This design was run with modified .lib files in place of the original ASAP7 PDK's. Gate delays, capacitances and power were changed (see the excerpt below), so these are not the results of the original ASAP7. The PDK's .lef, .gds and wire RC files are unchanged.

[src/rtl/simple_pkg.sv]
// Shared definitions for the SIMPLE core pipeline: state encoding for the
// memory stage, datapath widths and the memWrite request codes used by p3.
package simple_pkg;

    localparam int DATA_W = 16;
    localparam int REG_W  = 3;

    // Memory request codes, same encoding p3 drives on its memWrite field
    localparam logic [1:0] MEM_NONE  = 2'd0;
    localparam logic [1:0] MEM_READ  = 2'd1;
    localparam logic [1:0] MEM_WRITE = 2'd2;

    typedef enum logic {
        IDLE   = 1'b0,
        ACCESS = 1'b1
    } p4_state_t;

endpackage

[src/rtl/p4_mem_if.sv]
// Data-memory port of the p4 stage: request (address, write data, strobes)
// out of the stage, completion (read data, ready) back into it.
interface p4_mem_if;
    import simple_pkg::*;

    logic [DATA_W-1:0] memAddr;
    logic [DATA_W-1:0] memWdata;
    logic              memRead;
    logic              memWrite;
    logic [DATA_W-1:0] memRdata;
    logic              memReady;

    modport master (
        output memAddr, memWdata, memRead, memWrite,
        input  memRdata, memReady
    );

    modport slave (
        input  memAddr, memWdata, memRead, memWrite,
        output memRdata, memReady
    );

endinterface

[src/rtl/p4_mem.sv]
// SIMPLE core stage 4: data-memory access with a ready handshake and a
// timeout abort, producing the register-file write-back triple and the
// upstream stall while an access is outstanding.
module p4_mem
    import simple_pkg::*;
#(
    parameter int TIMEOUT = 15,
    parameter int CNT_W   = 8
) (
    input  logic              clk,
    input  logic              rst_n,
    input  logic [DATA_W-1:0] aluOutput,
    input  logic              writeRegp3,
    input  logic [REG_W-1:0]  regAddressp3,
    input  logic [DATA_W-1:0] Address,
    input  logic [DATA_W-1:0] storeData,
    input  logic              readEnable,
    input  logic              writeEnable,
    p4_mem_if.master          mem,
    output logic              stall,
    output logic              memError,
    output logic              writeRegp4,
    output logic [REG_W-1:0]  regAddressp4,
    output logic [DATA_W-1:0] writeDatap4
);

    localparam logic [CNT_W-1:0] CNT_LAST = CNT_W'(TIMEOUT - 1);

    p4_state_t         state_q, state_d;
    logic [DATA_W-1:0] addr_q;
    logic [DATA_W-1:0] wdata_q;
    logic [REG_W-1:0]  reg_q;
    logic [1:0]        type_q;
    logic [CNT_W-1:0]  cnt_q;

    logic accept, done, abort;
    logic [1:0] req_code;

    // A simultaneous read+write request is demoted to a read
    assign req_code = readEnable ? MEM_READ : MEM_WRITE;

    // State register; reset drops any outstanding access at once
    always_ff @(posedge clk or negedge rst_n) begin
        if (!rst_n) state_q <= IDLE;
        else        state_q <= state_d;
    end

    // Next state and memory-port outputs; ready beats timeout on the same edge
    always_comb begin
        state_d      = state_q;
        accept       = 1'b0;
        done         = 1'b0;
        abort        = 1'b0;
        stall        = 1'b0;
        mem.memRead  = 1'b0;
        mem.memWrite = 1'b0;
        mem.memAddr  = '0;
        mem.memWdata = '0;
        case (state_q)
            IDLE: begin
                if (readEnable || writeEnable) begin
                    accept  = 1'b1;
                    state_d = ACCESS;
                end
            end
            ACCESS: begin
                stall        = 1'b1;
                mem.memRead  = (type_q == MEM_READ);
                mem.memWrite = (type_q == MEM_WRITE);
                mem.memAddr  = addr_q;
                mem.memWdata = wdata_q;
                if (mem.memReady) begin
                    done    = 1'b1;
                    state_d = IDLE;
                end else if (cnt_q == CNT_LAST) begin
                    abort   = 1'b1;
                    state_d = IDLE;
                end
            end
            default: state_d = IDLE;
        endcase
    end

    // Holding registers, timeout counter and write-back outputs
    always_ff @(posedge clk or negedge rst_n) begin
        if (!rst_n) begin
            addr_q       <= '0;
            wdata_q      <= '0;
            reg_q        <= '0;
            type_q       <= MEM_NONE;
            cnt_q        <= '0;
            memError     <= 1'b0;
            writeRegp4   <= 1'b0;
            regAddressp4 <= '0;
            writeDatap4  <= '0;
        end else begin
            memError <= 1'b0;
            if (accept) begin
                addr_q     <= Address;
                wdata_q    <= storeData;
                reg_q      <= regAddressp3;
                type_q     <= req_code;
                cnt_q      <= '0;
                writeRegp4 <= 1'b0;
                memError   <= readEnable & writeEnable;
            end else if (state_q == IDLE) begin
                // ALU op: one-cycle passthrough; data only moves with a write
                writeRegp4   <= writeRegp3;
                regAddressp4 <= regAddressp3;
                if (writeRegp3) writeDatap4 <= aluOutput;
            end else if (done) begin
                if (type_q == MEM_READ) begin
                    writeDatap4  <= mem.memRdata;
                    writeRegp4   <= 1'b1;
                    regAddressp4 <= reg_q;
                end else begin
                    writeRegp4 <= 1'b0;
                end
            end else begin
                writeRegp4 <= 1'b0;
                cnt_q      <= cnt_q + 1'b1;
                if (abort) memError <= 1'b1;
            end
        end
    end

endmodule

[src/flat_wrapper.sv]
// flat-port wrapper written by rule: the top's interface ports become plain ports
module p4_mem_flat import simple_pkg::*;
#(
    parameter int TIMEOUT = 15,
    parameter int CNT_W   = 8
)
  (clk, rst_n, aluOutput, writeRegp3, regAddressp3, Address, storeData, readEnable, writeEnable, stall, memError, writeRegp4, regAddressp4, writeDatap4, mem_memAddr, mem_memWdata, mem_memRead, mem_memWrite, mem_memRdata, mem_memReady);
  p4_mem_if mem_i ();
  input  logic clk;
  input  logic rst_n;
  input  logic [DATA_W-1:0] aluOutput;
  input  logic writeRegp3;
  input  logic [REG_W-1:0] regAddressp3;
  input  logic [DATA_W-1:0] Address;
  input  logic [DATA_W-1:0] storeData;
  input  logic readEnable;
  input  logic writeEnable;
  output logic stall;
  output logic memError;
  output logic writeRegp4;
  output logic [REG_W-1:0] regAddressp4;
  output logic [DATA_W-1:0] writeDatap4;
  output wire logic [$bits(mem_i.memAddr)-1:0] mem_memAddr;
  output wire logic [$bits(mem_i.memWdata)-1:0] mem_memWdata;
  output wire logic [$bits(mem_i.memRead)-1:0] mem_memRead;
  output wire logic [$bits(mem_i.memWrite)-1:0] mem_memWrite;
  input wire logic [$bits(mem_i.memRdata)-1:0] mem_memRdata;
  input wire logic [$bits(mem_i.memReady)-1:0] mem_memReady;
  assign mem_memAddr = mem_i.memAddr;
  assign mem_memWdata = mem_i.memWdata;
  assign mem_memRead = mem_i.memRead;
  assign mem_memWrite = mem_i.memWrite;
  assign mem_i.memRdata = mem_memRdata;
  assign mem_i.memReady = mem_memReady;
  p4_mem #(.TIMEOUT(TIMEOUT), .CNT_W(CNT_W)) u_core (.clk(clk), .rst_n(rst_n), .aluOutput(aluOutput), .writeRegp3(writeRegp3), .regAddressp3(regAddressp3), .Address(Address), .storeData(storeData), .readEnable(readEnable), .writeEnable(writeEnable), .mem(mem_i), .stall(stall), .memError(memError), .writeRegp4(writeRegp4), .regAddressp4(regAddressp4), .writeDatap4(writeDatap4));
endmodule
[config.mk]
export PLATFORM = asap7
export DESIGN_NAME = p4_mem_flat
export DESIGN_NICKNAME = d
export VERILOG_FILES = /design/src/rtl/simple_pkg.sv /design/src/rtl/p4_mem_if.sv /design/src/rtl/p4_mem.sv /design/src/flat_wrapper.sv
export SDC_FILE = /design/constraint.sdc
export NUM_CORES = 1
export LEC_CHECK = 0
export ABC_AREA = 1
export BUFFER_PORTS_ARGS = -buffer_cell BUFx2_ASAP7_75t_R
export CAP_MARGIN = 15
export CORE_MARGIN = 1
export CORE_UTILIZATION = 53
export CORNER = WC
export DETAILED_ROUTE_END_ITERATION = 6
export HOLD_SLACK_MARGIN = 5.0
export MAX_ROUTING_LAYER = M5
export PLACE_DENSITY_LB_ADDON = 0.3
export SLEW_MARGIN = 0
export SYNTH_ARGS = -nofsm -noshare
export SYNTH_HDL_FRONTEND = slang
export SYNTH_SLANG_ARGS = --single-unit
export WC_NLDM_LIB_FILES = /design/modified/asap7sc7p5t_AO_RVT_SS_nldm_211120.lib /design/modified/asap7sc7p5t_INVBUF_RVT_SS_nldm_220122.lib /design/modified/asap7sc7p5t_OA_RVT_SS_nldm_211120.lib /design/modified/asap7sc7p5t_SIMPLE_RVT_SS_nldm_211120.lib /design/modified/asap7sc7p5t_SEQ_RVT_SS_nldm_220123.lib
[constraint.sdc]
# times in ps, capacitances in fF
create_clock -name clk -period 285 [get_ports clk]
set_input_delay 28.5 -clock clk [delete_from_list [all_inputs] [get_ports clk]]
set_output_delay 28.5 -clock clk [all_outputs]
set_load 1 [all_outputs]
[asap7_excerpts/config.mk]
# Excerpt of asap7/config.mk
# The design's config.mk overrides what is set with ?=.
export DONT_USE_CELLS          = *x1p*_ASAP7* *xp*_ASAP7*
export DONT_USE_CELLS          += SDF* ICG*
export PLACE_DENSITY ?= 0.60
export MIN_ROUTING_LAYER       ?= M2
export MIN_CLK_ROUTING_LAYER   ?= M4
export MAX_ROUTING_LAYER       ?= M7
[asap7_excerpts/tech.lef]
# Excerpt of asap7/lef/asap7_tech_1x_201209.lef
LAYER M1
  TYPE ROUTING ;
  DIRECTION VERTICAL ;
  PITCH 0.036 ;
  WIDTH 0.018 ;
END M1
LAYER M2
  TYPE ROUTING ;
  DIRECTION HORIZONTAL ;
  WIDTH 0.018 ;
  PITCH 0.045 0.036 ;
END M2
LAYER M3
  TYPE ROUTING ;
  DIRECTION VERTICAL ;
  PITCH 0.036 ;
  WIDTH 0.018 ;
END M3
LAYER M4
  TYPE ROUTING ;
  DIRECTION HORIZONTAL ;
  PITCH 0.048 ;
  WIDTH 0.024 ;
END M4
LAYER M5
  TYPE ROUTING ;
  DIRECTION VERTICAL ;
  PITCH 0.048 ;
  WIDTH 0.024 ;
END M5
LAYER M6
  TYPE ROUTING ;
  DIRECTION HORIZONTAL ;
  PITCH 0.064 ;
  WIDTH 0.032 ;
END M6
LAYER M7
  TYPE ROUTING ;
  DIRECTION VERTICAL ;
  PITCH 0.064 ;
  WIDTH 0.032 ;
  TYPE ROUTING ;
  DIRECTION VERTICAL ;
END M7
# Excerpt of asap7/lef/asap7sc7p5t_28_R_1x_220121a.lef
SITE asap7sc7p5t
  CLASS CORE ;
  SIZE 0.054 BY 0.270 ;
END asap7sc7p5t
[asap7_excerpts/setRC.tcl]
# Excerpt of asap7/setRC.tcl
# Resistance in kohm and capacitance in fF, per um of wire. Final timing uses extracted values instead.
set_layer_rc -layer M2 -resistance 4.62311E-02 -capacitance 1.84542E-01
set_layer_rc -layer M3 -resistance 3.63251E-02 -capacitance 1.53955E-01
set_layer_rc -layer M4 -resistance 2.03083E-02 -capacitance 1.89434E-01
set_layer_rc -layer M5 -resistance 1.93005E-02 -capacitance 1.71593E-01
set_layer_rc -layer M6 -resistance 1.18619E-02 -capacitance 1.76146E-01
set_layer_rc -layer M7 -resistance 1.25311E-02 -capacitance 1.47030E-01
set_wire_rc -signal -resistance 3.23151E-02 -capacitance 1.73323E-01
set_wire_rc -clock -resistance 5.13971E-02 -capacitance 1.44549E-01
[asap7_excerpts/modified/cells.lib]
/* modified .lib: these are not the original PDK's values */
/* An excerpt, not the whole library; the values are the modified ones that the flow read. It holds,
   for a selection of cell families, the type with the most total area after synthesis (run 1). It
   also covers part of the worst setup path after layout (run 1). Delay tables are given for some
   arcs of that path, cut to the rows and columns near its slews and loads. Further tables are
   examples, with their first few index points only. Units and nominal conditions, the same in each
   file, are given once. Everything else is left out. */
/* /design/modified/asap7sc7p5t_AO_RVT_SS_nldm_211120.lib (modified) */
library (asap7sc7p5t_AO_RVT_SS_nldm_211120) {
  delay_model : table_lookup;
  capacitive_load_unit (1,ff);
  leakage_power_unit : "1pW";
  time_unit : "1ps";
  voltage_unit : "1V";
  nom_voltage : 0.63;
  lu_table_template (delay_template_7x7_x1) {
    variable_1 : input_net_transition;
    variable_2 : total_output_net_capacitance;
  }
  power_lut_template (power_template_7x7_x1) {
    variable_1 : input_transition_time;
    variable_2 : total_output_net_capacitance;
  }
  cell (AO21x1_ASAP7_75t_R) {
    area : 0.08748;
    leakage_power () {
      value : 2265.71;
    }
    pin (Y) {
      direction : output;
      function : "(A1 * A2) + (B)";
      timing () {
        related_pin : "A1";
        timing_sense : positive_unate;
        timing_type : combinational;
        cell_rise (delay_template_7x7_x1) {
          index_1 ("5, 10, 20");
          index_2 ("0.72, 1.44, 2.88");
          values ( \
            "14.9635, 18.1477, 24.0141", \
            "15.7293, 18.9153, 24.7809", \
            "17.2103, 20.3755, 26.2431" \
          );
        }
      }
      internal_power () {
        related_pin : "B";
        when : "(!A1 * !A2)";
        rise_power (power_template_7x7_x1) {
          index_1 ("5, 10");
          index_2 ("0.72, 1.44");
          values ( \
            "0.149447, 0.15435", \
            "0.145118, 0.15021" \
          );
        }
      }
    }
    pin (A1) {
      direction : input;
      capacitance : 0.401315;
    }
    pin (A2) {
      direction : input;
      capacitance : 0.412037;
    }
    pin (B) {
      direction : input;
      capacitance : 0.41273;
    }
  }
}
/* /design/modified/asap7sc7p5t_INVBUF_RVT_SS_nldm_220122.lib (modified) */
library (asap7sc7p5t_INVBUF_RVT_SS_nldm_211120) {
  lu_table_template (delay_template_7x7_x1) {
    variable_1 : input_net_transition;
    variable_2 : total_output_net_capacitance;
  }
  cell (BUFx2_ASAP7_75t_R) {
    area : 0.0729;
    pin (Y) {
      direction : output;
      function : "A";
      timing () {
        related_pin : "A";
        timing_sense : positive_unate;
        timing_type : combinational;
        cell_fall (delay_template_7x7_x1) {
          index_1 ("20, 40");
          index_2 ("1.44, 2.88");
          values ( \
            "30.9809, 35.3506", \
            "37.5898, 41.9668" \
          );
        }
      }
    }
    pin (A) {
      direction : input;
      capacitance : 0.531825;
    }
  }
  cell (BUFx3_ASAP7_75t_R) {
    area : 0.08748;
    leakage_power () {
      value : 6053.74;
    }
    pin (Y) {
      direction : output;
      function : "A";
    }
    pin (A) {
      direction : input;
      capacitance : 0.617092;
    }
  }
  cell (BUFx4f_ASAP7_75t_R) {
    area : 0.11664;
    pin (Y) {
      direction : output;
      function : "A";
      timing () {
        related_pin : "A";
        timing_sense : positive_unate;
        timing_type : combinational;
        cell_rise (delay_template_7x7_x1) {
          index_1 ("20, 40, 80");
          index_2 ("11.52, 23.04");
          values ( \
            "40.9691, 58.5794", \
            "47.2428, 64.8787", \
            "56.5064, 74.2266" \
          );
        }
      }
    }
    pin (A) {
      direction : input;
      capacitance : 0.996043;
    }
  }
  cell (INVx1_ASAP7_75t_R) {
    area : 0.04374;
    leakage_power () {
      value : 1180.95;
    }
    pin (Y) {
      direction : output;
      function : "!A";
      timing () {
        related_pin : "A";
        timing_sense : negative_unate;
        timing_type : combinational;
        cell_rise (delay_template_7x7_x1) {
          index_1 ("5, 10");
          index_2 ("0.72, 1.44, 2.88");
          values ( \
            "7.2533, 10.675, 17.4315", \
            "8.54502, 11.9903, 18.7545" \
          );
        }
      }
    }
    pin (A) {
      direction : input;
      capacitance : 0.399349;
    }
  }
}
/* /design/modified/asap7sc7p5t_OA_RVT_SS_nldm_211120.lib (modified) */
library (asap7sc7p5t_OA_RVT_SS_nldm_211120) {
  lu_table_template (delay_template_7x7_x1) {
    variable_1 : input_net_transition;
    variable_2 : total_output_net_capacitance;
  }
  cell (OAI21x1_ASAP7_75t_R) {
    area : 0.11664;
    leakage_power () {
      value : 2443.79;
    }
    pin (Y) {
      direction : output;
      function : "(!A1 * !A2) + (!B)";
      timing () {
        related_pin : "A1";
        timing_sense : negative_unate;
        timing_type : combinational;
        cell_rise (delay_template_7x7_x1) {
          index_1 ("5, 10");
          index_2 ("0.72, 1.44, 2.88");
          values ( \
            "10.2762, 13.456, 19.718", \
            "11.2356, 14.4003, 20.7073" \
          );
        }
      }
    }
    pin (A1) {
      direction : input;
      capacitance : 0.740333;
    }
    pin (A2) {
      direction : input;
      capacitance : 0.629544;
    }
    pin (B) {
      direction : input;
      capacitance : 0.840643;
    }
  }
}
/* /design/modified/asap7sc7p5t_SIMPLE_RVT_SS_nldm_211120.lib (modified) */
library (asap7sc7p5t_SIMPLE_RVT_SS_nldm_211120) {
  lu_table_template (delay_template_7x7_x1) {
    variable_1 : input_net_transition;
    variable_2 : total_output_net_capacitance;
  }
  power_lut_template (power_template_7x7_x1) {
    variable_1 : input_transition_time;
    variable_2 : total_output_net_capacitance;
  }
  cell (NAND2x1_ASAP7_75t_R) {
    area : 0.08748;
    leakage_power () {
      value : 1999;
    }
    pin (Y) {
      direction : output;
      function : "(!A) + (!B)";
      timing () {
        related_pin : "A";
        timing_sense : negative_unate;
        timing_type : combinational;
        cell_rise (delay_template_7x7_x1) {
          index_1 ("5, 10, 20");
          index_2 ("0.72, 1.44");
          values ( \
            "11.1712, 14.7134", \
            "12.3983, 15.9709", \
            "15.0384, 18.5894" \
          );
        }
      }
    }
    pin (A) {
      direction : input;
      capacitance : 0.693674;
    }
    pin (B) {
      direction : input;
      capacitance : 0.693333;
    }
  }
  cell (NOR2x1_ASAP7_75t_R) {
    area : 0.08748;
    leakage_power () {
      value : 2975.57;
    }
    pin (Y) {
      direction : output;
      function : "(!A * !B)";
      timing () {
        related_pin : "A";
        timing_sense : negative_unate;
        timing_type : combinational;
        cell_fall (delay_template_7x7_x1) {
          index_1 ("40, 80");
          index_2 ("0.72, 1.44");
          values ( \
            "21.5294, 25.7939", \
            "29.6499, 35.3814" \
          );
        }
      }
      internal_power () {
        related_pin : "B";
        rise_power (power_template_7x7_x1) {
          index_1 ("5, 10");
          index_2 ("0.72, 1.44");
          values ( \
            "0.232782, 0.23617", \
            "0.226541, 0.230604" \
          );
        }
      }
    }
    pin (A) {
      direction : input;
      capacitance : 0.874391;
    }
    pin (B) {
      direction : input;
      capacitance : 0.888758;
    }
  }
  cell (OR3x1_ASAP7_75t_R) {
    area : 0.08748;
    leakage_power () {
      value : 1658.4;
    }
    pin (Y) {
      direction : output;
      function : "(A) + (B) + (C)";
      timing () {
        related_pin : "A";
        timing_sense : positive_unate;
        timing_type : combinational;
        cell_rise (delay_template_7x7_x1) {
          index_1 ("5, 10, 20");
          index_2 ("0.72, 1.44");
          values ( \
            "21.1759, 26.5405", \
            "23.0956, 28.4866", \
            "26.924, 32.2864" \
          );
        }
      }
    }
    pin (A) {
      direction : input;
      capacitance : 0.510736;
    }
    pin (B) {
      direction : input;
      capacitance : 0.47514;
    }
    pin (C) {
      direction : input;
      capacitance : 0.475624;
    }
  }
  cell (TIEHIx1_ASAP7_75t_R) {
    area : 0.04374;
    leakage_power () {
      value : 2.41503;
    }
    pin (H) {
      direction : output;
      function : "1";
    }
  }
}
/* /design/modified/asap7sc7p5t_SEQ_RVT_SS_nldm_220123.lib (modified) */
library (asap7sc7p5t_SEQ_RVT_SS_nldm_220123) {
  lu_table_template (delay_template_7x7) {
    variable_1 : input_net_transition;
    variable_2 : total_output_net_capacitance;
  }
  power_lut_template (passive_power_template_7x1) {
    variable_1 : input_transition_time;
  }
  cell (DFFASRHQNx1_ASAP7_75t_R) {
    area : 0.37908;
    leakage_power () {
      value : 9610.54;
    }
    pin (QN) {
      direction : output;
      function : "IQN";
      timing () {
        related_pin : "CLK";
        timing_sense : non_unate;
        timing_type : rising_edge;
        cell_rise (delay_template_7x7) {
          index_1 ("20, 40");
          index_2 ("5.76, 11.52");
          values ( \
            "77.4498, 101.501", \
            "81.7445, 105.834" \
          );
        }
      }
    }
    pin (CLK) {
      direction : input;
      capacitance : 0.316807;
      internal_power () {
        when : "(!D * !RESETN * !SETN * !QN)";
        rise_power (passive_power_template_7x1) {
          index_1 ("5, 10, 20");
          values ( \
            "0.316279, 0.313937, 0.310227" \
          );
        }
      }
    }
    pin (D) {
      direction : input;
      capacitance : 0.385302;
    }
    pin (RESETN) {
      direction : input;
      capacitance : 0.513938;
    }
    pin (SETN) {
      direction : input;
      capacitance : 0.749279;
    }
    ff (IQN,IQNN) {
      clear : "!SETN";
      clocked_on : "CLK";
      next_state : "!D";
      preset : "!RESETN";
    }
  }
}
The following results are with the modified .lib, not the original.
The excerpt's cells in the synthesized netlist (run 1)

Cells by type:

| cell             | number | total area (um^2) |
|---|---|---|
| DFFASRHQNx1      | 67     | 25.398 |
| NOR2x1           | 90     | 7.873 |
| AO21x1           | 56     | 4.899 |
| BUFx3            | 31     | 2.712 |
| INVx1            | 56     | 2.449 |
| NAND2x1          | 19     | 1.662 |
| OAI21x1          | 12     | 1.400 |
| BUFx2            | 19     | 1.385 |
| BUFx4f           | 2      | 0.233 |
| OR3x1            | 1      | 0.087 |
| TIEHIx1          | 1      | 0.044 |
| other types (11) | 63     | 8.456 |
| total            | 417    | 56.600 |

Cell delays on the worst setup path of the routed design (run 1)

With extracted wires. A load is pins plus wire; the timer also models wire resistance, so a delay can differ from the table's value at that load.

Path type: register to output
Clock arrival at the launching flip-flop: 85.4 ps

Arc by arc:

| cell        | arc       | edges        | input wire delay (ps) | input slew (ps) | fanout | load (fF) | cell delay (ps) |
|---|---|---|---|---|---|---|---|
| DFFASRHQNx1 | CLK to QN | rise to rise | 0.0                   | 39.0            | 5      | 6.27      | 83.5 |
| BUFx4f      | A to Y    | rise to rise | 0.1                   | 68.3            | 13     | 12.77     | 53.6 |
| NOR2x1      | A to Y    | rise to fall | 3.4                   | 53.5            | 1      | 1.05      | 26.4 |
| BUFx2       | A to Y    | fall to fall | 0.2                   | 24.9            | 1      | 1.60      | 33.0 |

Arrival time: 285.9 ps
Data required time: 256.5 ps
Setup slack: -29.4 ps

The following results are with the modified .lib, not the original.
==> results, run 1 <==
- The run finished, with violations left.
- The final reports fail on setup timing.
- The share of total power dissipated in combinational logic is 47.5%.
- The total setup violations reported at the end of the flow is 54.
- The number of buffers and inverters on the critical path is 2.
- Global routing used 20.64% of the available M2 tracks.
- At the worst endpoint, the arrival time is 286 ps.
- The cell count after synthesis came out at 417.
- In this run the vertical extent of the chip is 12.33 um.
- The effective utilization at floorplan is 55.22%.
- The kind of cell with the highest combined delay along the critical path is buffers and inverters.
- The number of register bits inferred by synthesis is 67.
- Using the TritonRoute via totals, the vias-per-cell ratio works out to 5.761.
- The worst path required time is 257 ps.
- After clock tree synthesis, the clock-pin slew on the worst setup and hold paths is 43 ps.
- Routability-driven placement finished with a final weighted congestion of 0.6036.
- The achievable frequency is 3181 MHz.
- The final setup skew is 6.862 ps.
- The CTS tree is built.
- Dividing total power by cell area gives a power density of 15240 nW/um^2.
- Relative to the synthesized area, the layout overhead comes to 46.13%.
- The type of the tightest min-delay check is primary input to flop.
- The placed instances occupy a cell area of 66.19 um^2.
- Counting every sink on the clock net gives 67.
- In this run the count of I/O pins placed on the die edge is 129.
- In this run the critical register-to-register path is launched from u_core.state_q.
- The final worst slack is -29.37 ps.
- The max-slew violation count is 0.
- The final layout contains routed wiring with a total length of 1.376 mm.
- Of the total power, the share spent switching nets is 28.24%.
- The final critical path takes up 110.3% of the cycle.
- The core region is 102.5 um^2.
- Setup repair after global routing could not meet its margin everywhere.
- The total number of nets in the final design is 827.
- The cell count of the worst hold path is 4.
- The final antenna diode count is 0.
- The share of the synthesized area in the top cell type is 44.87%.
- The critical path goes through BUFx4f > NOR2x1 > BUFx2.
- After synthesis the cells add up to 56.60 um^2.
- The switching power of the nets is 0.3559 mW.
- The width of the die is 12.33 um.
- The die covers 152.1 um^2.
- The first global-routing pass estimated 2.058 mm of wire.
- The cell accounting for the most synthesized area is DFFASRHQNx1.
- In this run the most used layer during global routing was M3.
- In this run the worst path has a maximum fanout of 13.
- The register share of total power is 41.9%.
- After synthesis, the cell types taking the most area are DFFASRHQNx1, NOR2x1, AO21x1.
- The clock tree buffer depth is 2.
- The via count of the first global-routing pass is 4618.
- STA classifies the critical path endpoint as a primary output.
- The post-synthesis area per instance is 0.1357 um^2.
- The finished layout holds 833 standard cells, fillers aside.
- The tool flagged a number of max-cap violations equal to 0.
- In the routed design, unresolved DRC markers number 0.
- The startpoint identified for the worst hold timing path is Address[9].
- The worst setup path is of the flop to primary output kind.
- The warning count from the yosys run is 1.
- Port buffering added 128 buffers.
- The aggregate global routing overflow is 0.
- STA classifies the critical path startpoint as a flop.
- The depth of the CTS H-tree is 3.
- In the layout the commonest cells are BUFx2, NOR2x1, DFFASRHQNx1, TIEHIx1.
- The global-route track usage on M3 is 22.46%.
- The final standard cell area without fillers is 82.71 um^2.
- For this design, the slowest cell found on the critical path is DFFASRHQNx1.
- Of the synthesized area, sequential elements account for 44.87%.
- The count of vias placed by the detailed router is 4799.
- The later pin in the worst-skew pair is clocked with a latency of 85 ps.
- Entering global routing, the biggest net connects 53 pins.
- The internal power is 0.9027 mW.
- For this run, the slowest stage of the critical path takes 84 ps.
- The global router's overall resource usage is 13.64%.
- The fraction of power consumed by the clock network is 10.6%.
- After detailed routing, the average wire length per cell comes to 1.652 um.
- The launch point of the worst path is u_core.state_q.
- The buffer cell driving the clock tree root is BUFx2.
- In this run the static leakage power is 1690 nW.
- The total CTS buffers is 9.
- For this run, global-route usage on M4 was measured as 3.359%.
- After floorplanning, the core was divided into 37 placement rows.
- The transition time of the tightest slew-check pin is 91.30 ps.
- After legalization and detailed placement, the total HPWL measured 797.5 um.
- The leading cell type in the layout, fill and taps excluded is BUFx2.
- The first TritonRoute pass finished after 4 iterations.
- The highest ir drop seen on vdd is 0.007948 V.
- After detailed placement, the design holds a cell count of 636.
- The worst-case register-to-register setup slack is -9 ps.
- The count of final hold-check violations came to 0.
- The remaining antenna violation count is 0.
- The share of post-route cells with drive strength above 1 is 46.25%.
- Headroom to the max-slew limit came out at 71.47%.
- For this block, the initial DRC count from the detailed router was 117.
- The final critical path time including I/O delays and setup is 314.4 ps.
- Synthesis instantiated 22 different standard cells from the library.
- The number of cells on the worst reg-to-reg path is 7.
- The critical path crosses 3 cells after its start point.
==> repair_timing <==
action / CTS / global route
pin swaps: 1 / 5
hold buffers: 132 / 28
hold endpoints to repair: 77 / 28
cloned: 0 / 4
resized for setup: 12 / 34
setup buffers: 2 / 15
endpoints found under the setup margin: 33 / 78
==> final timing paths <==
check | end
max | mem_memWdata[10]
min | u_core.addr_q[9]
max reg2reg | u_core.writeDatap4[2]
min reg2reg | u_core.cnt_q[1]
max in group asynchronous | u_core.wdata_q[3]
min in group asynchronous | u_core.writeDatap4[2]
==> synthesized netlist by cell type <==
master / count
NAND2x2: 1
NOR2x1: 90
BUFx2: 19
BUFx12f: 5
INVx1: 56
OR3x1: 1
AOI21x1: 39
AOI221x1: 2
INVx4: 2
BUFx6f: 2
OAI21x1: 12
DFFASRHQNx1: 67
NAND3x1: 4
TIEHIx1: 1
BUFx3: 31
AOI211x1: 2
AO21x2: 1
NAND2x1: 19
BUFx4f: 2
INVx3: 1
OA21x2: 4
AO21x1: 56
==> routing by layer <==
layer | wire (um) | part of all wire (%)
M3 | 724 | 53
M5 | 78 | 5.7
M2 | 416 | 30
M7 | 0 | 0
M6 | 0 | 0
M4 | 156 | 11
==> stage by stage <==
| step | setup WS [ps] | util (%) | TNS (ps) | hold WS [ps] | total power [mW] |
|---|---|---|---|---|---|
| 3_3_place_gp | 23.86 | 64.58 | 0 | 50.88 | 1.012 |
| 3_5_place_dp | 20.06 | 64.58 | 0 | 51.21 | 1.019 |
| 5_1_grt | -48.02 | 80.70 | -1621 | 4.897 | 1.301 |
| 4_1_cts | -27.11 | 75.87 | -1326 | -7.298 | 1.194 |
| 6_report | -29.37 | 80.70 | -830.1 | 11.51 | 1.260 |
| 2_1_floorplan | 20.80 | - | 0 | 10.99 | 0.9785 |
==> cell type report <==
type	instances	area (um^2)
tie	67	2.931
multi-input combinational	231	22.93
tap	74	2.158
clock inverter	3	0.1895
timing repair inverter	1	0.08748
inverter	59	2.858
clock buffer	13	1.268
timing repair buffer	318	24.89
fill	438	19.79
sequential	67	25.40
==> state kept, by name (all words and copies together) (netlist names) <==
signal / flops
u_core.writeDatap4: 16
u_core.addr_q: 16
u_core.writeRegp4: 1
u_core.wdata_q: 16
u_core.type_q: 2
u_core.reg_q: 3
u_core.regAddressp4: 3
u_core.cnt_q: 8
u_core.memError: 1
u_core.state_q: 1
==> worst min-delay path, stage by stage <==
cell and delay (ps):
BUFx2 22, BUFx2 25, BUFx2 25, AO21x1 18
==> kinds of logic (layout without fill, tap and decap cells) <==
| family | Yosys count | in the layout | synth area share (%) |
|---|---|---|---|
| DFF | 67 | 67 | 44.87 |
| AOI/OAI and AO/OA | 116 | 116 | 21.41 |
| other | 1 | 67 | 0.07728 |
| buffers and inverters | 118 | 394 | 15.25 |
| and+or+nand+nor | 115 | 115 | 18.39 |
==> power groups by stage <==
| stage | Combinational, mW | Sequential [mW] | Clock [mW] |
|---|---|---|---|
| finish | 0.599 | 0.528 | 0.134 |
| global route | 0.627 | 0.532 | 0.142 |
| floorplan | 0.452 | 0.527 | 0 |
| CTS | 0.535 | 0.524 | 0.135 |
| global placement | 0.481 | 0.532 | 0 |
| detailed placement | 0.486 | 0.533 | 0 |
Power figures use the tool's default switching activity.
==> run 2: changes to the inputs <==
--- a/config.mk
+++ b/config.mk
@@ -15,6 +15,7 @@
 export HOLD_SLACK_MARGIN = 5.0
 export MAX_ROUTING_LAYER = M5
 export PLACE_DENSITY_LB_ADDON = 0.3
+export RECOVER_POWER = 25
 export SLEW_MARGIN = 0
 export SYNTH_ARGS = -nofsm -noshare
 export SYNTH_HDL_FRONTEND = slang
The following results are with the modified .lib, not the original.
==> run 2 against run 1 <==
Compared with the run above:
- the run still ends with setup timing unresolved
- register-to-register slack about the same
- setup slack got worse by 0.22 ps
- design area is essentially flat
- utilization down 0.071 points
- combinational power barely moved
- hold slack about the same
- count of clock-buffer cells in the layout unchanged
- cell count unchanged
- maximum frequency hardly changed
- routed wire length rose by 0.15%
- sequential share of layout area barely moved
- non-clock buffer count unchanged
- critical endpoint unchanged
- largest power group unchanged
- highest routed layer unchanged
==> results, run 2 (synthesis gave the netlist of run 1 again) <==
- The share of post-route cells with drive strength above 1 is 46.25% (unchanged).
- The remaining antenna violation count is 0 (unchanged).
- The checks that failed: setup timing.
- The root buffer cell chosen for the clock tree is BUFx2.
- The switching power of the nets is 0.3560 mW (about the same).
- The M4 wire length is 158 um (+1.3%).
- The half-perimeter wire length of the detailed placement result is 797.5 um (unchanged).
- The sum of routed wire length over all layers is 1.378 mm (+0.15%).
- The critical path start-end classification is flop to primary output.
- The vertical die dimension is 12.33 um (unchanged).
- The M2 routed wirelength after detailed routing is 416 um (unchanged).
- The transition time of the tightest slew-check pin was 248.7 ps (+157.4 ps).
- The M2 track demand over resource came to 20.64% (unchanged).
- The fraction of the cycle the final worst path needs is 110.4% (about the same).
- The buffer and inverter count on the worst path is 2 (unchanged).
- The worst path required time is 257 ps (about the same).
- The site row count is 37 (unchanged).
- The data arrival at the endpoint of the critical path came to 286 ps (about the same).
- The largest stage delay on the critical path is 84 ps (about the same).
- The worst relative slew slack is 22.29% (-49 points).
- The first-pass GRT wire length was 2.058 mm (unchanged).
- The number of design-rule violations left by the first detailed-router iteration is 120 (+2.6%).
- The register share of total power came to 41.9% (about the same).
- The fraction of power consumed by the clock network is 10.6% (about the same).
- The worst hold margin is 11.51 ps (+0.0007000 ps).
- The worst setup path is launched from a flop.
- The final antenna diode count is 0 (unchanged).
- The clock sink count is 67 (unchanged).
- The final worst slack was -29.59 ps (-0.2179 ps).
- The total setup violations reported at the end of the flow is 54 (unchanged).
- The count of final hold-check violations came to 0 (unchanged).
- The global-route track usage on M3 is 22.46% (unchanged).
- The final standard cell area without fillers is 82.64 um^2 (about the same).
- The max-slew violation count is 0 (unchanged).
- The internal power came to 0.9027 mW (about the same).
- The final setup skew is 6.860 ps (-0.001950 ps).
- The maximum net fanout on the critical path is 13 (unchanged).
- Setup repair after global routing could not meet its margin everywhere.
- The worst slack at placement is 20.06 ps (unchanged).
- The final estimated routing congestion in global placement was 0.6036 (unchanged).
- The M4 routing resource usage after global routing was 3.359% (unchanged).
- The top cell types in the final layout, fill and taps aside, are BUFx2, NOR2x1, DFFASRHQNx1, TIEHIx1.
- The clock tree buffer depth is 2 (unchanged).
- The count of input and output buffers is 128 (unchanged).
- The flow ran to the end, but the final reports show violations.
- The via density per instance is 5.779 (+0.31%).
- The width of the die is 12.33 um (unchanged).
- The depth of the CTS H-tree is 3 (unchanged).
- The number of inserted filler cells in the final layout is 440 (+0.46%).
- The area growth from synthesis to layout is 46.01% (about the same).
- The highest ir drop seen on vdd is 0.007950 V (about the same).
- The type of the tightest min-delay check is primary input to flop.
- The residual DRC count came to 0 (unchanged).
- The area of combinational cells with multiple inputs is 22.93 um^2 (unchanged).
- The aggregate global routing overflow is 0 (unchanged).
- The global router's overall resource usage is 13.64% (unchanged).
- The clock network latency to the later pin of the worst-skew pair came to 85 ps (about the same).
- The effective utilization at floorplan is 55.22% (unchanged).
- The count of vias placed by the detailed router came to 4814 (+0.31%).
- The worst setup path is captured at a primary output.
- The flip-flop and latch area was 25.40 um^2 (unchanged).
- The cell area after placement is 66.19 um^2 (unchanged).
- The sum of internal, switching and leakage power is 1.260 mW (about the same).
- The final critical path time including I/O delays and setup is 314.6 ps (+0.2179 ps).
- The cell family contributing the most delay on the critical path is buffers and inverters.
- The leading cell type in the layout, fill and taps excluded is BUFx2.
- The pin count of the biggest net entering global routing is 53 (unchanged).
- The final non-filler cell total is 833 (unchanged).
- The largest registers in the layout are u_core.addr_q (16), u_core.wdata_q (16), u_core.writeDatap4 (16).
- The floorplan die area came to 152.1 um^2 (unchanged).
- Walking the worst path, the cells encountered are BUFx4f > NOR2x1 > BUFx2.
- Among all stages on the critical path, the largest delay is contributed by DFFASRHQNx1.
- The share of power burned in combinational logic was 47.5% (about the same).
- The power density over the cells is 15250 nW/um^2 (about the same).
- The placeable core area came to 102.5 um^2 (unchanged).
- The total M3 wirelength after detailed routing is 725 um (+0.14%).
- The via count of the first global-routing pass was 4618 (unchanged).
- The detailed-router iteration count before antenna repair is 4 (unchanged).
- The clock-pin slew reported for the worst setup and hold paths after clock tree synthesis is 43 ps (about the same).
- TritonCTS built the clock tree.
- The I/O pin count is 129 (unchanged).
- The leakage power is 1686 nW (-0.24%).
- The cell count after placement is 636 (unchanged).
- The total number of nets in the final design is 827 (unchanged).
- In this run the most used layer during global routing was M3.
- The final routed wire length divided by cell count came to 1.654 um (+0.15%).
- The number of maximum-capacitance violations is 0 (unchanged).
- The achievable frequency is 3179 MHz (about the same).
- The total CTS buffers came to 9 (unchanged).
- The switching fraction of total power is 28.25% (about the same).
-- run 2: path summary, 6_finish.rpt --
kind                            startpoint                     end  slack [ps]  cells after the start
hold / removal                  Address[9]        u_core.addr_q[9]          12                      4
setup / recovery            u_core.state_q        mem_memWdata[10]         -30                      3
min in group asynchronous            rst_n  u_core.writeDatap4[10]          25                      4
setup reg to reg            u_core.state_q   u_core.writeDatap4[2]          -9                      7
max in group asynchronous            rst_n       u_core.wdata_q[3]         155                      4
hold reg to reg            u_core.cnt_q[1]         u_core.cnt_q[1]          50                      1
-- run 2: power by group through the flow --
stage                     Combinational, mW  Clock [mW]  Sequential, mW
after global placement                0.481           0           0.532
final                                 0.599       0.133           0.528
after detailed placement              0.486           0           0.533
after CTS                             0.535       0.135           0.524
after global routing                  0.626       0.142           0.532
after floorplan                       0.452           0           0.527
-- run 2: final cells by class --
cell class	count	area share (%)
clock buffers	13	1.535
clock inverters	3	0.2294
inverters	59	3.458
multi-input cells	231	27.75
flip-flops and latches	67	30.73
well taps	74	2.611
tie cells	67	3.546
repair buffers	318	30.03
repair inverters	1	0.1059
-- run 2: worst register-to-register path, stage delays in order, from the launching register on --
cell and delay (ps):
DFFASRHQNx1 84, BUFx3 42, INVx4 12, AO21x2 38
NAND2x2 25, AOI211x1 21, BUFx3 44, AOI21x1 11
-- run 2: timing repair --
item | in CTS | in global routing
hold buffers | 132 | 28
pin swaps | 1 | 5
resized for setup | 12 | 34
hold endpoints to repair | 77 | 28
endpoints found under the setup margin | 33 | 78
setup buffers | 2 | 15
cloned | 0 | 4
-- run 2: metrics by stage --
| step | setup TNS, ps | utilization [%] |
|---|---|---|
| floorplan | 0 | - |
| global placement | 0 | 64.58 |
| global route | -1621 | 80.63 |
| CTS | -1326 | 75.87 |
| detailed placement | 0 | 64.58 |
| finish | -835.5 | 80.63 |
-- run 2: metal layers --
metal  up-vias  share of wire, %
M6           0                 0
M3         359                53
M1        1869                 -
M7           -                 0
M5           0               5.7
M2        2499                30
M4          87                11
==> run 3: changes to the inputs <==
--- a/config.mk
+++ b/config.mk
@@ -8,9 +8,12 @@
 export ABC_AREA = 1
 export BUFFER_PORTS_ARGS = -buffer_cell BUFx2_ASAP7_75t_R
 export CAP_MARGIN = 15
+export CELL_PAD_IN_SITES_DETAIL_PLACEMENT = 1
+export CELL_PAD_IN_SITES_GLOBAL_PLACEMENT = 1
 export CORE_MARGIN = 1
-export CORE_UTILIZATION = 53
+export CORE_UTILIZATION = 42
 export CORNER = WC
+export CTS_BUF_LIST = BUFx4_ASAP7_75t_R BUFx8_ASAP7_75t_R
 export DETAILED_ROUTE_END_ITERATION = 6
 export HOLD_SLACK_MARGIN = 5.0
 export MAX_ROUTING_LAYER = M5
The following results are with the modified .lib, not the original.
==> run 3 against run 2 <==
Compared with the run above:
- the flow finishes with violations (slew limit, setup timing)
- maximum frequency increased by 7.1%
- cell count shrank 2.5%
- utilization shrank 19 points
- total power down 1.1%
- register-to-register slack better by 16 ps
- count of clock-buffer cells in the layout unchanged
- clock skew is 2.3 ps lower
- hold slack lost 3.1 ps
- critical path type unchanged
- largest power group unchanged
==> results, run 3 (synthesis gave the netlist of run 1 again) <==
- In the layout the commonest cells are BUFx2, NOR2x1, DFFASRHQNx1, TIEHIx1.
- The worst relative slew slack is -7.165% (-29 points).
- Setup repair after global routing could not meet its margin everywhere.
- The flow ran to the end, but the final reports show violations.
- The fraction of the cycle the final worst path needs came to 103.1% (-7.3 points).
- The share of post-route cells with drive strength above 1 was 43.27% (-3.0 points).
- The detailed-router iteration count before antenna repair was 3 (-1).
- The first-pass GRT wire length is 2.351 mm (+14%).
- The power density over the cells is 15520 nW/um^2 (+1.8%).
- The achievable frequency was 3404 MHz (+7.1%).
- In this run the worst setup path begins at u_core.state_q.
- The worst setup path endpoint is mem_memWrite.
- The remaining antenna violation count was 0 (unchanged).
- The total number of nets in the final design is 798 (-3.5%).
- The final non-filler cell total is 812 (-2.5%).
- The final setup skew is 4.561 ps (-2.299 ps).
- The cell count after placement is 650 (+2.2%).
- The cell count of the worst hold path was 5 (+1).
- The leakage power is 1601 nW (-5.1%).
- The depth of the CTS H-tree is 3 (unchanged).
- The path class of the tightest hold or removal check is primary input to flop.
- The via count of the first global-routing pass is 4905 (+6.2%).
- The width of the die came to 13.61 um (+10%).
- The depth of the worst register-to-register path is 7 (unchanged).
- In this run the critical register-to-register path is captured at u_core.writeDatap4[11].
- The floorplan die area is 185.2 um^2 (+22%).
- The global router's overall resource usage is 13.18% (-0.47 points).
- The residual DRC count is 0 (unchanged).
- The highest ir drop seen on vdd came to 0.005107 V (-36%).
- The worst-case register-to-register setup slack came to 7 ps (+16 ps).
- The final estimated routing congestion in global placement is 0.5829 (-3.4%).
- The total CTS buffers is 9 (unchanged).
- The sum of routed wire length over all layers is 1.506 mm (+9.3%).
- The I/O pin count is 129 (unchanged).
- The critical path in this run is classified as flop to primary output.
- The area growth from synthesis to layout is 41.81%.
- The final worst slack came to -8.739 ps (+20.85 ps).
- The worst path required time is 257 ps (about the same).
- The site row count is 42 (+14%).
- The library cell used most frequently in the layout, excluding fill and tap cells, is BUFx2.
- The placeable core area is 131.0 um^2 (+28%).
- The count of final hold-check violations is 0 (unchanged).
- The aggregate global routing overflow is 0 (unchanged).
- The transition time of the tightest slew-check pin is 342.9 ps (+94.25 ps).
- The data arrival at the endpoint of the critical path is 265 ps (-21 ps).
- In this run the critical register-to-register path is launched from u_core.state_q.
- The count of vias placed by the detailed router is 4668 (-3.0%).
- The clock sink count is 67 (unchanged).
- The effective utilization at floorplan is 43.19% (-12 points).
- The CTS tree is built.
- The vertical die dimension is 13.61 um (+10%).
- The maximum net fanout on the critical path is 5 (-8).
- The buffer cell driving the clock tree root is BUFx4.
- The max-slew violation count is 68 (+68).
- The pin count of the biggest net entering global routing is 68 (+28%).
- The clock tree buffer depth is 2 (unchanged).
- The final critical path time including I/O delays and setup came to 293.7 ps (-20.85 ps).
- The half-perimeter wire length of the detailed placement result is 914.6 um (+15%).
- The number of design-rule violations left by the first detailed-router iteration came to 101 (-16%).
- The count of input and output buffers is 128 (unchanged).
- The number of maximum-capacitance violations is 0 (unchanged).
- The total setup violations reported at the end of the flow is 33 (-39%).
- The number of inserted filler cells in the final layout is 1072 (+140%).
- The final antenna diode count came to 0 (unchanged).
- The end-of-flow core utilization came to 61.25% (-19 points).
- The clock network latency to the later pin of the worst-skew pair was 81 ps (-4 ps).
- The via density per instance is 5.749 (-0.53%).
- STA classifies the critical path startpoint as a flop.
- The critical path capture point type is a primary output.
- In the final layout, the registers with the most flip-flops are u_core.addr_q (16), u_core.wdata_q (16), u_core.writeDatap4 (16).
- The final routed wire length divided by cell count is 1.855 um (+12%).
- The final reports fail on slew limit, setup timing.
- The clock-pin slew reported for the worst setup and hold paths after clock tree synthesis is 26 ps (-17 ps).
==> run 3: what timing repair did <==
item | in CTS | in global routing
resized for setup | 25 | 14
setup buffers | 2 | 7
endpoints found under the setup margin | 33 | 76
hold endpoints to repair | 59 | 6
pin swaps | 1 | 1
cloned | 0 | 2
hold buffers | 134 | 3
==> run 3: critical path: stages, from the launching register on <==
cell         delay [ps]
DFFASRHQNx1          66
BUFx6f               36
OR3x1                47
INVx1                11
BUFx3                23
==> run 3: worst min-delay path by stage <==
stage	start	end	slack [ps]
2_1_floorplan	rst_n	u_core.addr_q[0]	11
3_3_place_gp	u_core.cnt_q[1]	u_core.cnt_q[1]	51
3_5_place_dp	u_core.cnt_q[1]	u_core.cnt_q[1]	51
4_1_cts	mem_memRdata[6]	u_core.writeDatap4[6]	2
5_1_grt	mem_memRdata[8]	u_core.writeDatap4[8]	5
6_report	mem_memRdata[8]	u_core.writeDatap4[8]	8
==> run 3: report_power, final <==
group	leakage [nW]	switching [mW]	total [mW]	internal (mW)
logic	1170	0.239	0.581	0.341
registers	378	0.0489	0.528	0.479
clock network	48.3	0.0601	0.137	0.0771
==> run 3: per-stage QoR <==
stage | area (um^2) | total power [mW] | hold slack, ps | setup TNS (ps) | setup WS (ps)
after floorplan | 59.49 | 0.9785 | 10.99 | 0 | 20.80
after global placement | 66.88 | 1.023 | 50.66 | 0 | 26.89
after detailed placement | 66.88 | 1.032 | 50.91 | 0 | 22.38
after CTS | 78.69 | 1.221 | 1.671 | -267.7 | -10.16
after global routing | 80.26 | 1.292 | 4.684 | -553.7 | -21.40
final | 80.26 | 1.246 | 8.374 | -141.5 | -8.739
==> run 3: metal layers <==
| layer | global-route usage (%) | part of all wire [%] | routed length, um | vias up |
|---|---|---|---|---|
| M3 | 23.03 | 54 | 809 | 272 |
| M5 | 3.222 | 4.1 | 62 | 0 |
| M4 | 3.521 | 9.6 | 144 | 65 |
| M2 | 19.21 | 32 | 489 | 2522 |
| M6 | - | 0 | 0 | 0 |
| M1 | - | - | - | 1809 |
| M7 | - | 0 | 0 | - |
==> run 3: final cells by class <==
type	count	area (um^2)	share of cell area (%)
Tap cell	84	2.449	3.052
Clock buffer	13	1.327	1.653
Clock inverter	1	0.08748	0.1090
Multi-Input combinational cell	231	22.64	28.21
Tie cell	67	2.931	3.651
Sequential cell	67	25.40	31.64
Inverter	59	2.931	3.651
Timing Repair Buffer	290	22.50	28.03
